### config.mk
export PLATFORM = ihp-sg13g2
export DESIGN_NAME = cpu_design_project
export DESIGN_NICKNAME = d
export VERILOG_FILES = /design/src/rtl/cpu_design_project.sv
export SDC_FILE = /design/constraint.sdc
export NUM_CORES = 1
export LEC_CHECK = 0
export BUFFER_PORTS_ARGS = -buffer_cell sg13g2_buf_2
export CAP_MARGIN = 5
export CORE_MARGIN = 18
export CORE_UTILIZATION = 52
export DETAILED_ROUTE_END_ITERATION = 8
export MAX_ROUTING_LAYER = Metal4
export PLACE_DENSITY = 0.7
export SYNTH_ARGS = -nofsm -noshare
export SYNTH_HDL_FRONTEND = slang
export SYNTH_SLANG_ARGS = --single-unit
### constraint.sdc
create_clock -name Clock -period 7.6 [get_ports Clock]
set_input_delay 0.76 -clock Clock [delete_from_list [all_inputs] [get_ports Clock]]
set_output_delay 0.76 -clock Clock [all_outputs]
set_load 0.05 [all_outputs]
### src/rtl/cpu_design_project.sv
// cpu_design_project - single-bus datapath: PC, IR, MAR, MDR, Y, 64-bit Z, R1-R3 and ALU
// All loads are driven by external strobes; there is no internal control unit.
module cpu_design_project #(
   parameter int WIDTH = 32
) (
   input  logic             Clock,
   input  logic             Clear,
   input  logic             PCout,
   input  logic             Zlowout,
   input  logic             MDRout,
   input  logic             R2out,
   input  logic             R3out,
   input  logic             MARin,
   input  logic             ZLowIn,
   input  logic             PCin,
   input  logic             MDRin,
   input  logic             IRin,
   input  logic             Yin,
   input  logic             IncPC,
   input  logic             Read,
   input  logic [4:0]       OR,
   input  logic             R1in,
   input  logic             R2in,
   input  logic             R3in,
   input  logic [WIDTH-1:0] Mdatain,
   output logic [WIDTH-1:0] MDR_output
);

   localparam logic [4:0] OP_ADD = 5'b00011;
   localparam logic [4:0] OP_SUB = 5'b00100;
   localparam logic [4:0] OP_AND = 5'b00101;
   localparam logic [4:0] OP_OR  = 5'b00110;
   localparam logic [4:0] OP_SHR = 5'b00111;
   localparam logic [4:0] OP_SHL = 5'b01000;
   localparam logic [4:0] OP_ROR = 5'b01001;
   localparam logic [4:0] OP_ROL = 5'b01010;
   localparam logic [4:0] OP_NEG = 5'b01111;
   localparam logic [4:0] OP_NOT = 5'b10000;

   logic [WIDTH-1:0]   pc_q, pc_d, ir_q, ir_d, mar_q, mar_d, mdr_q, mdr_d, y_q, y_d;
   logic [WIDTH-1:0]   r1_q, r1_d, r2_q, r2_d, r3_q, r3_d;
   logic [2*WIDTH-1:0] z_q, z_d;
   logic [WIDTH-1:0]   bus;
   logic [2*WIDTH-1:0] alu_result;
   logic [WIDTH:0]     sum;
   logic [2*WIDTH-1:0] rot_right, rot_left;
   logic [4:0]         shamt;

   always_comb begin
      bus = '0;
      if (MDRout)       bus = mdr_q;
      else if (Zlowout) bus = z_q[WIDTH-1:0];
      else if (PCout)   bus = pc_q;
      else if (R2out)   bus = r2_q;
      else if (R3out)   bus = r3_q;
   end

   // Rotates shift a doubled copy of Y so the wrapped bits fall into the kept half.
   always_comb begin
      shamt      = bus[4:0];
      sum        = {1'b0, y_q} + {1'b0, bus};
      rot_right  = {y_q, y_q} >> shamt;
      rot_left   = {y_q, y_q} << shamt;
      alu_result = '0;
      if (IncPC) begin
         alu_result = {{WIDTH{1'b0}}, bus + {{(WIDTH-1){1'b0}}, 1'b1}};
      end else begin
         case (OR)
            OP_ADD:  alu_result = {{(WIDTH-1){1'b0}}, sum};
            OP_SUB:  alu_result = {{WIDTH{1'b0}}, y_q - bus};
            OP_AND:  alu_result = {{WIDTH{1'b0}}, y_q & bus};
            OP_OR:   alu_result = {{WIDTH{1'b0}}, y_q | bus};
            OP_SHR:  alu_result = {{WIDTH{1'b0}}, y_q >> shamt};
            OP_SHL:  alu_result = {{WIDTH{1'b0}}, y_q << shamt};
            OP_ROR:  alu_result = {{WIDTH{1'b0}}, rot_right[WIDTH-1:0]};
            OP_ROL:  alu_result = {{WIDTH{1'b0}}, rot_left[2*WIDTH-1:WIDTH]};
            OP_NEG:  alu_result = {{WIDTH{1'b0}}, -bus};
            OP_NOT:  alu_result = {{WIDTH{1'b0}}, ~bus};
            default: alu_result = '0;
         endcase
      end
   end

   always_comb begin
      pc_d  = PCin  ? bus : pc_q;
      ir_d  = IRin  ? bus : ir_q;
      mar_d = MARin ? bus : mar_q;
      mdr_d = MDRin ? (Read ? Mdatain : bus) : mdr_q;
      y_d   = Yin   ? bus : y_q;
      z_d   = ZLowIn ? alu_result : z_q;
      r1_d  = R1in  ? bus : r1_q;
      r2_d  = R2in  ? bus : r2_q;
      r3_d  = R3in  ? bus : r3_q;
   end

   always_ff @(posedge Clock or negedge Clear) begin
      if (!Clear) begin
         pc_q  <= '0;
         ir_q  <= '0;
         mar_q <= '0;
         mdr_q <= '0;
         y_q   <= '0;
         z_q   <= '0;
         r1_q  <= '0;
         r2_q  <= '0;
         r3_q  <= '0;
      end else begin
         pc_q  <= pc_d;
         ir_q  <= ir_d;
         mar_q <= mar_d;
         mdr_q <= mdr_d;
         y_q   <= y_d;
         z_q   <= z_d;
         r1_q  <= r1_d;
         r2_q  <= r2_d;
         r3_q  <= r3_d;
      end
   end

   assign MDR_output = mdr_q;

endmodule

# Word-level counts from Yosys, hierarchy flattened

Cells that the tools add are included.

Word-level logic and storage cells: 35
Output and inout bits: 32
Input bits: 55
Register bits: 192

Multiplexer cells: 8
Shift operators: 4
Equality and inequality tests: 10
$add $sub $neg: 4
Bitwise operators: 3

Operators with widths:

| operator              | count |
|---|---|
| $pmux 32 s10          | 1 |
| $mux 32               | 7 |
| $shl 64x5->64         | 1 |
| $shr 64x5->32         | 1 |
| $add 32x1->32 const B | 1 |
| $add 32x32->32        | 1 |
| $and 32x32->32        | 1 |
| $neg 32->32           | 1 |
| $not 32->32           | 1 |
| $or 32x32->32         | 1 |
| $shl 32x5->32         | 1 |
| $shr 32x5->32         | 1 |
| $sub 32x32->32        | 1 |
| $eq 5x3->1 const B    | 4 |
| $eq 5x4->1 const B    | 4 |
| $eq 5x2->1 const B    | 1 |
| $eq 5x5->1 const B    | 1 |

# Depth between registers and ports, before layout

Gate-level depths: netlist of run 1.

Depth after elaboration: 8
Mapped depth: 28
Mapped depth without buffers: 19

# Least setup slack after synthesis of run 1

OpenSTA, ideal clock, no wires.

Path type: input to register
Start point: input port R2out
End point: register z_q[31]
Arrival time: 3.606 ns
Setup time: 0.122 ns
Buffers on the path: 7
Data required time: 7.478 ns
Stages on the path: 26
Setup slack: 3.872 ns
Path through: buf_8 buf_16 nand3b_1 a221oi_1 o21ai_1 buf_4 nor4_2 and4_1 buf_8 nand3_1 buf_4 nor4_2 nand4_1 buf_4 nor3_2 nand4_1 nor4_2 and3_2 buf_8 nand2_2 xnor2_1 a21oi_2 a21o_2 nand3_1 mux2_1 nand2_2

Longest elaborated chain between the ends: 7
Elaborated cells on any way between the ends: 17
Those cells by class: 4 x add/sub; 4 x shift; 6 x mux; 3 x bitwise

Ends and longest elaborated chain:

| element                                   | RTL line | RTL |
|---|---|---|
| start, declared                           | 11       | `input logic R2out,` |
| $mux 32 (*)                               | 54       | `else if (R2out) bus = r2_q;` |
| $mux 32 (*)                               | 53       | `else if (PCout) bus = pc_q;` |
| $mux 32 (*)                               | 52       | `else if (Zlowout) bus = z_q[WIDTH-1:0];` |
| $mux 32 (*)                               | 51       | `if (MDRout) bus = mdr_q;` |
| $neg 32->32, or another cell as far along | 77       | `OP_NEG: alu_result = {{WIDTH{1'b0}}, -bus};` |
| $pmux 32 s10                              | 68       | `case (OR)` |
| $mux 32 (*)                               | 65       | `if (IncPC) begin` |
| end signal, assigned                      | 113      | `z_q <= z_d;` |
| end, declared                             | 42       | `logic [2*WIDTH-1:0] z_q, z_d;` |

Mark *: on every way between the ends. The rest lies on a longest branch, timed or not.
A chain may end at the register's enable or synchronous reset.

# Worst setup path after layout of run 1

Start point: input port PCout
End point: register z_q[30]

Longest elaborated chain between the ends: 6
Elaborated cells on any way between the ends: 16
Those cells by class: 4 x add/sub; 4 x shift; 5 x mux; 3 x bitwise

Ends and longest elaborated chain:

| element                                   | RTL line | RTL |
|---|---|---|
| start, declared                           | 8        | `input logic PCout,` |
| $mux 32 (*)                               | 53       |  |
| $mux 32 (*)                               | 52       |  |
| $mux 32 (*)                               | 51       |  |
| $neg 32->32, or another cell as far along | 77       |  |
| $pmux 32 s10                              | 68       |  |
| $mux 32 (*)                               | 65       |  |

Marked as above.

==> results of run 1 <==
power groups by stage:
stage               Clock [uW]  Sequential (uW)  Combinational (uW)
floorplan                    0             1700                1380
global placement             0             1700                1800
detailed placement           0             1710                1840
CTS                        954             1700                1850
global route              1000             1710                2040
finish                     958             1700                1910
metrics by stage:
stage / hold WS (ns) / instance area, um^2
floorplan: 0.2612 / 35000
global placement: 0.2726 / 35190
finish: 0.2838 / 36690
global route: 0.3033 / 36690
CTS: 0.2832 / 36690
detailed placement: 0.2760 / 35190
cell type report:
cell class / instances / area share [%]
multi-input cells: 2068 / 60.33
inverters: 90 / 1.355
flip-flops and latches: 192 / 25.63
clock buffers: 49 / 4.099
repair buffers: 413 / 8.584
flip-flops by register name, indices dropped and copies added (netlist names):
| name | cells |
|---|---|
| MDR_output | 32 |
| y_q | 32 |
| pc_q | 32 |
| r2_q | 32 |
| r3_q | 32 |
| z_q | 32 |
worst paths after layout:
kind | start | end | slack, ns | depth (start not counted)
max in group asynchronous | Clear | pc_q[21]$_DFFE_PN0P_ | 5.78 | 6
hold / removal | z_q[21]$_DFFE_PN0P_ | z_q[21]$_DFFE_PN0P_ | 0.28 | 2
setup reg to reg | r2_q[0]$_DFFE_PN0P_ | z_q[30]$_DFFE_PN0P_ | 2.75 | 22
setup / recovery | PCout | z_q[30]$_DFFE_PN0P_ | 2.24 | 24
hold reg to reg | z_q[21]$_DFFE_PN0P_ | z_q[21]$_DFFE_PN0P_ | 0.28 | 2
min in group asynchronous | Clear | y_q[0]$_DFFE_PN0P_ | 0.60 | 1
cells in the final DEF (no fill, tap or decap), types with 42 or more instances in the layout:
cell type	count
a21o_1	42
xnor2_1	105
dfrbpq_1	192
buf_1	329
a22oi_1	77
nand2_1	296
o21ai_1	302
inv_1	88
nand4_1	45
nor2_1	246
a21oi_1	253
a221oi_1	111
nand3_1	67
mux2_1	269
buf_2	84
nor3_1	53
synth_stat cells, types with 7 or more instances:
cell / instances / area share, %
nor2b_1: 27 / 0.70
or2_1: 16 / 0.41
nor2_1: 246 / 5.1
nand2_1: 296 / 6.1
and2_1: 36 / 0.93
buf_8: 7 / 0.47
dfrbpq_1: 192 / 27
buf_2: 44 / 1.1
inv_1: 88 / 1.4
or3_1: 11 / 0.40
nand2b_1: 37 / 0.96
buf_1: 262 / 5.4
a21oi_1: 253 / 6.6
mux2_1: 269 / 14
o21ai_1: 302 / 7.8
buf_4: 31 / 1.3
nor3_1: 53 / 1.4
xor2_1: 22 / 0.91
nor4_1: 12 / 0.37
nand4_1: 45 / 1.4
a22oi_1: 77 / 2.4
a21o_1: 42 / 1.5
xnor2_1: 105 / 4.4
a221oi_1: 111 / 4.6
nand3_1: 67 / 1.7
nand3b_1: 21 / 0.76
kinds of logic (layout without fill, tap and decap cells):
group / count (synthesis) / in the layout / synth area share [%]
AND/OR/NAND/NOR: 885 / 885 / 21.04
AO/OA/AOI/OAI: 787 / 787 / 22.98
buffers and inverters: 435 / 552 / 9.882
multiplexers: 269 / 269 / 13.95
flip-flops: 192 / 192 / 26.88
XOR/XNOR: 127 / 127 / 5.267
metal layers:
| layer | wire, um | vias to the layer above | GRT usage [%] | share of wire (%) |
|---|---|---|---|---|
| Metal4 | 8736 | 0 | 0.7205 | 9.0 |
| Metal5 | 0 | - | - | 0 |
| Metal3 | 45510 | 1298 | 23.43 | 47 |
| Metal2 | 42930 | 10117 | 33.31 | 44 |
| Metal1 | - | 9787 | - | - |
worst register-to-register path: stages, from the launching register on:
cell      delay, ns
dfrbpq_1       0.18
a21o_1         0.12
a21o_1         0.10
a221oi_1       0.84
buf_1          0.32
buf_1          0.20
buf_1          0.20
a221oi_1       0.17
o21ai_1        0.20
o21ai_1        0.14
a21oi_1        0.19
nor2_1         0.11
a221oi_1       0.17
o21ai_1        0.31
o21ai_1        0.35
nand4_1        0.20
nand4_1        0.08
o21ai_1        0.15
a21oi_1        0.24
mux2_1         0.16
and2_1         0.09
nand4_1        0.13
a21oi_1        0.11
==> results.sh, run 1 <==
export IMPL_outcome="finished with violations"
export IMPL_violations="fanout limit"
export IMPL_worst_endpoint_arrival_ns=5.62
export IMPL_ys_seq_elements=192
export IMPL_syn_inst=2695
export IMPL_hp_class="reg2reg"
export IMPL_htreeDepth=5
export IMPL_fin_crit_sh_pct=70.47
export IMPL_crit_type="in2reg"
export IMPL_finalNetCount=2869
export IMPL_crit_path_end_kind="register"
export IMPL_clk_latency_ns=0.40
export IMPL_post_drt_wl_per_cell_um=34.56
export IMPL_core_region_area_mm2=0.06650
export IMPL_nFillCells=3798
export IMPL_clockBufferDepth=3
export IMPL_max_slew_margin_pct=57.05
export IMPL_routed_wl_um=97180
export IMPL_post_dp_hpwl_um=79250
export IMPL_ff_latch_area_mm2=0.009406
export IMPL_p_sw_uw=1612
export IMPL_grt_pass1_vias=20287
export IMPL_leakage_uw=2.050
export IMPL_multi_input_area_mm2=0.02214
export IMPL_drive_gt1_share_pct=5.228
export IMPL_pre_cts_ws_ns=2.052
export IMPL_io_pins=87
export IMPL_fin_util_pct=55.18
export IMPL_max_stage_delay_ns=0.84
export IMPL_n_tap_cell=0
export IMPL_p_int_uw=2954
export IMPL_numCtsBuffers=49
export IMPL_syn_nets=2750
export IMPL_pwr_share_comb_pct=41.8
export IMPL_peakVddDrop_uv=3553
export IMPL_initial_core_util_pct=52.63
export IMPL_vias=21202
export IMPL_placementRows=68
export IMPL_fin_setup_tns_ns=0
export IMPL_io_buffers=83
export IMPL_synth_area_mm2=0.03500
export IMPL_synthDistinctLibCells=39
export IMPL_setup_ws_ns=2.244
export IMPL_drt_iter0_markers=2151
export IMPL_die_height_um=295.4
export IMPL_crit_required_ns=7.87
export IMPL_crit_buf_inv=5
export IMPL_cap_viol_max_count=0
export IMPL_p_total_uw=4568
export IMPL_cts_root_buf="buf_8"
export IMPL_drt_drc_violations_left=0
export IMPL_grt_max_degree=17
export IMPL_fin_crit_ns=5.356
export IMPL_startpoint_type="input pin"
export IMPL_routabilityCongestion=0.7697
export IMPL_post_cts_resize_count=0
export IMPL_finalClockSkew_ns=0.02057
export IMPL_die_width_um=295.4
export IMPL_first_pass_iters=6
export IMPL_grt_pass1_wl_um=146200
export IMPL_pwr_share_seq_pct=37.2
export IMPL_grt_remaining_overflow=0
export IMPL_synth_flop_cell="dfrbpq_1"
export IMPL_route_antenna_remaining_nets=0
export IMPL_hold_viol=0
export IMPL_dieArea_mm2=0.08728
export IMPL_num_antenna_cells=0
export IMPL_cpMostUsedCell="o21ai_1"
export IMPL_place_inst=2763
export IMPL_yosysWarnings=1
export IMPL_powerDensity_mw_per_mm2=124.5
export IMPL_slew_viol_final=0
export IMPL_worst_setup_hold_path_clk_slew_ns=0.03
export IMPL_cts_setup_buffers=0
export IMPL_syn_to_final_growth_pct=4.837
export IMPL_track_usage_pct=19.51
export IMPL_worst_path_max_fanout=8
export IMPL_path_delay_family="compound AO/OA/AOI/OAI gates"
export IMPL_cts_tree="built"
export IMPL_clock_sinks=192
export IMPL_setup_viol=0
export IMPL_ys_seq_area_share_pct=26.88
export IMPL_drt_vias_per_instance=7.540
export IMPL_sw_frac_of_total_pct=35.29
export IMPL_avgSynthCellArea_um2=12.99
export IMPL_finalNonFillerCells=2812
export IMPL_cts_hold_buf=0
export IMPL_crit_slowest_cell="a221oi_1"
export IMPL_drv_fanout=1
export IMPL_antenna_found_initial=0
export IMPL_tightestPinTransition_ns=1.077
export IMPL_path_cells="buf_2 -> buf_1 -> a21o_1 -> a21o_1 -> a221oi_1 -> buf_1 -> buf_1 -> buf_1 -> a221oi_1 -> o21ai_1 -> o21ai_1 -> a21oi_1 -> nor2_1 -> a221oi_1 -> o21ai_1 -> o21ai_1 -> nand4_1 -> nand4_1 -> o21ai_1 -> a21oi_1 -> mux2_1 -> and2_1 -> nand4_1 -> a21oi_1"
export IMPL_max_freq_mhz=186.7
export IMPL_p_clk_share_pct=21.0
export IMPL_rsz0062_at_grt="no"
(Power assumes the default switching activity.)
==> run 2, diff against run 1 <==
--- a/config.mk
+++ b/config.mk
@@ -11,7 +11,7 @@
 export CORE_UTILIZATION = 52
 export DETAILED_ROUTE_END_ITERATION = 8
 export MAX_ROUTING_LAYER = Metal4
-export PLACE_DENSITY = 0.7
+export PLACE_DENSITY = 0.73
 export SYNTH_ARGS = -nofsm -noshare
 export SYNTH_HDL_FRONTEND = slang
 export SYNTH_SLANG_ARGS = --single-unit
==> constraint.sdc (replaced) <==
create_clock -name Clock -period 4.9 [get_ports Clock]
set_input_delay 0.49 -clock Clock [delete_from_list [all_inputs] [get_ports Clock]]
set_output_delay 0.49 -clock Clock [all_outputs]
set_load 0.05 [all_outputs]
==> results.sh, run 2 (synthesized netlist as in run 1, its figures left out) <==
export IMPL_cts_root_buf="buf_8"
export IMPL_p_total_uw=7104
export IMPL_worst_setup_hold_path_clk_slew_ns=0.03
export IMPL_core_region_area_mm2=0.06650
export IMPL_ff_latch_area_mm2=0.009406
export IMPL_grt_pass1_wl_um=146000
export IMPL_track_usage_pct=19.38
export IMPL_syn_to_final_growth_pct=5.112
export IMPL_antenna_found_initial=0
export IMPL_grt_remaining_overflow=0
export IMPL_rsz0062_at_grt="no"
export IMPL_first_pass_iters=5
export IMPL_vias=21128
export IMPL_fin_crit_sh_pct=85.70
export IMPL_fin_setup_tns_ns=0
export IMPL_htreeDepth=5
export IMPL_peakVddDrop_uv=3564
export IMPL_crit_type="in2reg"
export IMPL_cpMostUsedCell="a221oi_1"
export IMPL_dpl_cell_area_mm2=0.03528
export IMPL_wl_metal4_um=9838
export IMPL_powerDensity_mw_per_mm2=193.1
export IMPL_max_stage_delay_ns=0.39
export IMPL_grt_pass1_vias=20394
export IMPL_post_cts_resize_count=0
export IMPL_die_height_um=295.4
export IMPL_top_layer="Metal4"
export IMPL_die_width_um=295.4
export IMPL_stdcell_area_mm2=0.03679
export IMPL_n_tap_cell=0
export IMPL_worst_path_max_fanout=8
export IMPL_startpoint_type="input pin"
export IMPL_drt_vias_per_instance=7.482
export IMPL_tightestPinTransition_ns=0.7686
export IMPL_max_slew_margin_pct=69.35
export IMPL_layout_commonest_cell="buf_1"
export IMPL_clockBufferDepth=3
export IMPL_hp_class="reg2reg"
export IMPL_max_freq_mhz=238.1
export IMPL_slew_viol_final=0
export IMPL_io_buffers=83
export IMPL_routabilityCongestion=0.7456
export IMPL_routed_wl_um=95910
export IMPL_drv_fanout=1
export IMPL_metal3WireLength_um=44640
export IMPL_violations="fanout limit"
export IMPL_placementRows=68
export IMPL_crit_buf_inv=4
export IMPL_outcome="finished with violations"
export IMPL_crit_required_ns=5.18
export IMPL_cts_hold_buf=0
export IMPL_setup_viol=0
export IMPL_path_cells="buf_2 -> buf_1 -> buf_1 -> nand3b_1 -> a221oi_1 -> a221oi_1 -> buf_2 -> xnor2_1 -> and3_1 -> a221oi_1 -> a221oi_1 -> nor3_1 -> nand4_1 -> nand3_1 -> nand3b_1 -> a21o_1 -> a221oi_1 -> nand4_1 -> nand4_1 -> nor3_1 -> or3_1 -> mux2_1 -> nand2_2"
export IMPL_num_antenna_cells=0
export IMPL_crit_slowest_cell="a221oi_1"
export IMPL_crit_path_end_kind="register"
export IMPL_worst_endpoint_arrival_ns=4.48
export IMPL_fin_crit_ns=4.200
export IMPL_drive_gt1_share_pct=5.382
export IMPL_cts_tree="built"
export IMPL_nFillCells=3827
export IMPL_post_dp_hpwl_um=77820
export IMPL_route_antenna_remaining_nets=0
export IMPL_grt_max_degree=17
export IMPL_final_cell_mix="buf_1, o21ai_1, nand2_1, mux2_1, a21oi_1"
export IMPL_clock_sinks=192
export IMPL_wl_metal2_um=41430
export IMPL_drt_drc_violations_left=0
export IMPL_cap_viol_max_count=0
export IMPL_io_pins=87
export IMPL_hold_viol=0
export IMPL_hold_depth=2
export IMPL_path_delay_family="compound AO/OA/AOI/OAI gates"
export IMPL_worstSetupPathDepth=23
export IMPL_cts_setup_buffers=0
export IMPL_numCtsBuffers=49
export IMPL_initial_core_util_pct=52.63
export IMPL_multi_input_area_mm2=0.02214
export IMPL_hold_ws_ns=0.2841
export IMPL_rr_worst_depth=21
export IMPL_dieArea_mm2=0.08728
export IMPL_finalNetCount=2881
export IMPL_clk_latency_ns=0.40
export IMPL_drt_iter0_markers=2086
export IMPL_post_drt_wl_per_cell_um=33.96
export IMPL_leakage_uw=2.036
export IMPL_finalClockSkew_ns=0.01937
run 2: changes by cell type in the layout (fill, tap and decap cells not counted):
cell   change
buf_1      +7
buf_2      +5
run 2: cell type report:
class	count	share of cell area [%]
repair buffers	425	8.823
multi-input cells	2068	60.17
inverters	90	1.351
clock buffers	49	4.089
flip-flops and latches	192	25.57
run 2: tightest hold or removal path, stage by stage, from the launching register on:
cell,delay (ns)
dfrbpq_1,0.17
nand2_1,0.04
o21ai_1,0.04
run 2: power by group:
group          switching [uW]  internal (uW)  total, uW
Sequential                153           2480       2640
Combinational            1840           1130       2970
Clock                     521            971       1490
run 2: worst paths after layout:
check	from	end	slack, ns
worst max-delay path	R2out	z_q[31]$_DFFE_PN0P_	0.70
worst min-delay path	z_q[20]$_DFFE_PN0P_	z_q[20]$_DFFE_PN0P_	0.28
worst max register to register	r2_q[2]$_DFFE_PN0P_	z_q[30]$_DFFE_PN0P_	0.95
worst min register to register	z_q[20]$_DFFE_PN0P_	z_q[20]$_DFFE_PN0P_	0.28
max in group asynchronous	Clear	y_q[22]$_DFFE_PN0P_	3.27
min in group asynchronous	Clear	y_q[2]$_DFFE_PN0P_	0.30
run 2: per-layer routing:
layer / GRT usage (%) / vias to the layer above
Metal5: - / -
Metal4: 1.933 / 0
Metal3: 23.04 / 1314
Metal2: 32.18 / 9989
Metal1: - / 9825
run 2: metrics by stage:
stage | setup WS [ns] | instances | utilization (%)
2_1_floorplan | 1.442 | 2695 | -
3_3_place_gp | 0.4985 | 2775 | 53.06
3_5_place_dp | 0.3633 | 2775 | 53.06
4_1_cts | 0.7426 | 2824 | 55.32
5_1_grt | 0.3866 | 2824 | 55.32
6_report | 0.7005 | 2824 | 55.32
==> run 3, diff against run 2 <==
--- a/config.mk
+++ b/config.mk
@@ -5,7 +5,7 @@
 export SDC_FILE = /design/constraint.sdc
 export NUM_CORES = 1
 export LEC_CHECK = 0
-export BUFFER_PORTS_ARGS = -buffer_cell sg13g2_buf_2
+export BUFFER_PORTS_ARGS = -buffer_cell sg13g2_buf_4
 export CAP_MARGIN = 5
 export CORE_MARGIN = 18
 export CORE_UTILIZATION = 52
==> results.sh, run 3 (synthesized netlist as in run 1, its figures left out) <==
export IMPL_outcome="finished with violations"
export IMPL_violations="fanout limit"
export IMPL_drt_iter0_markers=2058
export IMPL_post_dp_hpwl_um=77730
export IMPL_die_width_um=295.4
export IMPL_crit_slowest_cell="a221oi_1"
export IMPL_dieArea_mm2=0.08728
export IMPL_cts_setup_buffers=0
export IMPL_min_to="y_q[2]$_DFFE_PN0P_"
export IMPL_cpMostUsedCell="a221oi_1"
export IMPL_rsz0062_at_grt="no"
export IMPL_grt_pass1_wl_um=145700
export IMPL_reg2reg_slack_ns=0.90
export IMPL_placementRows=68
export IMPL_clk_latency_ns=0.40
export IMPL_finalClockSkew_ns=0.03261
export IMPL_route_antenna_remaining_nets=0
export IMPL_hp_start="Yin"
export IMPL_hold_ws_ns=0.2598
export IMPL_drive_gt1_share_pct=5.351
export IMPL_fin_crit_ns=4.215
export IMPL_syn_to_final_growth_pct=6.356
export IMPL_finalNetCount=2879
export IMPL_core_region_area_mm2=0.06650
export IMPL_crit_type="in2reg"
export IMPL_final_cell_mix="buf_1, o21ai_1, nand2_1, mux2_1, a21oi_1"
export IMPL_drv_fanout=1
export IMPL_cap_viol_max_count=0
export IMPL_peakVddDrop_uv=4486
export IMPL_rr_worst_depth=20
export IMPL_r2r_end="z_q[31]$_DFFE_PN0P_"
export IMPL_clock_sinks=192
export IMPL_routabilityCongestion=0.7857
export IMPL_nFillCells=3812
export IMPL_leakage_uw=2.017
export IMPL_crit_required_ns=5.16
export IMPL_worst_endpoint_arrival_ns=4.47
export IMPL_grt_max_degree=17
export IMPL_die_height_um=295.4
export IMPL_vias=21143
export IMPL_num_antenna_cells=0
export IMPL_stdcell_area_mm2=0.03722
export IMPL_worst_path_max_fanout=7
export IMPL_drt_vias_per_instance=7.492
export IMPL_track_usage_pct=19.26
export IMPL_first_pass_iters=5
export IMPL_path_cells="buf_4 -> buf_1 -> buf_1 -> a21oi_1 -> a221oi_1 -> nor2_1 -> buf_1 -> nand3_1 -> a21oi_1 -> a221oi_1 -> a221oi_1 -> nor3_1 -> nand4_1 -> nand3_1 -> nand3b_1 -> a21o_1 -> a221oi_1 -> nand3_1 -> a21oi_1 -> and2_1 -> or3_1 -> mux2_1 -> nand2_2"
export IMPL_io_pins=87
export IMPL_hold_viol=0
export IMPL_n_tap_cell=0
export IMPL_powerDensity_mw_per_mm2=190.7
export IMPL_startpoint_type="input pin"
export IMPL_initial_core_util_pct=52.63
export IMPL_max_freq_mhz=237.3
export IMPL_grt_remaining_overflow=0
export IMPL_post_cts_resize_count=0
export IMPL_fin_crit_sh_pct=86.01
export IMPL_cts_root_buf="buf_8"
export IMPL_worst_setup_hold_path_clk_slew_ns=0.03
export IMPL_htreeDepth=5
export IMPL_tightestPinTransition_ns=0.7118
export IMPL_cts_tree="built"
export IMPL_slew_viol_final=0
export IMPL_io_buffers=83
export IMPL_grt_pass1_vias=20471
export IMPL_drt_drc_violations_left=0
export IMPL_fin_setup_tns_ns=0
export IMPL_max_stage_delay_ns=0.41
export IMPL_layout_commonest_cell="buf_1"
export IMPL_max_slew_margin_pct=71.61
export IMPL_routed_wl_um=95350
export IMPL_numCtsBuffers=49
export IMPL_cts_hold_buf=0
export IMPL_hp_class="in2reg"
export IMPL_setup_viol=0
export IMPL_crit_path_end_kind="register"
export IMPL_dpl_cell_area_mm2=0.03572
export IMPL_hold_depth=2
export IMPL_rr_startpoint="r3_q[3]$_DFFE_PN0P_"
export IMPL_post_drt_wl_per_cell_um=33.79
export IMPL_clockBufferDepth=3
export IMPL_antenna_found_initial=0
run 3: changes by cell type in the layout (fill, tap and decap cells not counted), sizes merged:
cell  before  now
buf      474  472
run 3: power breakdown:
group	internal, uW	switching, uW
combinational	1160	1830
clock	971	505
sequential	2480	154
total	4610	2480
run 3: layout make-up:
cell class / count / area (um^2) / area share, %
sequential: 192 / 9406 / 25.27
clock buffer: 49 / 1504 / 4.041
timing repair buffer: 423 / 3681 / 9.890
inverter: 90 / 497.1 / 1.336
multi-input combinational: 2068 / 22140 / 59.47
run 3: stage by stage:
stage	util (%)	std cells	worst slack, ns	power, uW
2_1_floorplan	-	2695	1.442	4766
3_3_place_gp	53.71	2773	0.5149	5458
3_5_place_dp	53.71	2773	0.4155	5520
4_1_cts	55.98	2822	0.8034	7008
5_1_grt	55.98	2822	0.4207	7426
6_report	55.98	2822	0.6855	7098
run 3: routing by layer:
| layer | wire [um] | share of wire [%] | global-route usage (%) |
|---|---|---|---|
| Metal5 | 0 | 0 | - |
| Metal4 | 9182 | 9.6 | 0.7351 |
| Metal3 | 45000 | 47 | 23.27 |
| Metal2 | 41160 | 43 | 32.67 |
run 3: worst max-delay path by stage:
| stage | startpoint | endpoint | slack, ns | depth (start not counted) |
|---|---|---|---|---|
| after floorplan | R2out | z_q[31]$_DFFE_PN0P_ | 1.44 | 26 |
| after global placement | PCout | z_q[31]$_DFFE_PN0P_ | 0.51 | 23 |
| after detailed placement | PCout | z_q[31]$_DFFE_PN0P_ | 0.42 | 23 |
| after CTS | PCout | z_q[31]$_DFFE_PN0P_ | 0.80 | 23 |
| after global routing | PCout | z_q[31]$_DFFE_PN0P_ | 0.42 | 23 |
| final | PCout | z_q[31]$_DFFE_PN0P_ | 0.69 | 23 |
run 3: critical path, delay by kind of cell:
kind                   cells  cell delay (ns)
AO/OA/AOI/OAI              8             1.88
AND/OR/NAND/NOR           10             1.44
buffers and inverters      4             0.49
multiplexers               1             0.17
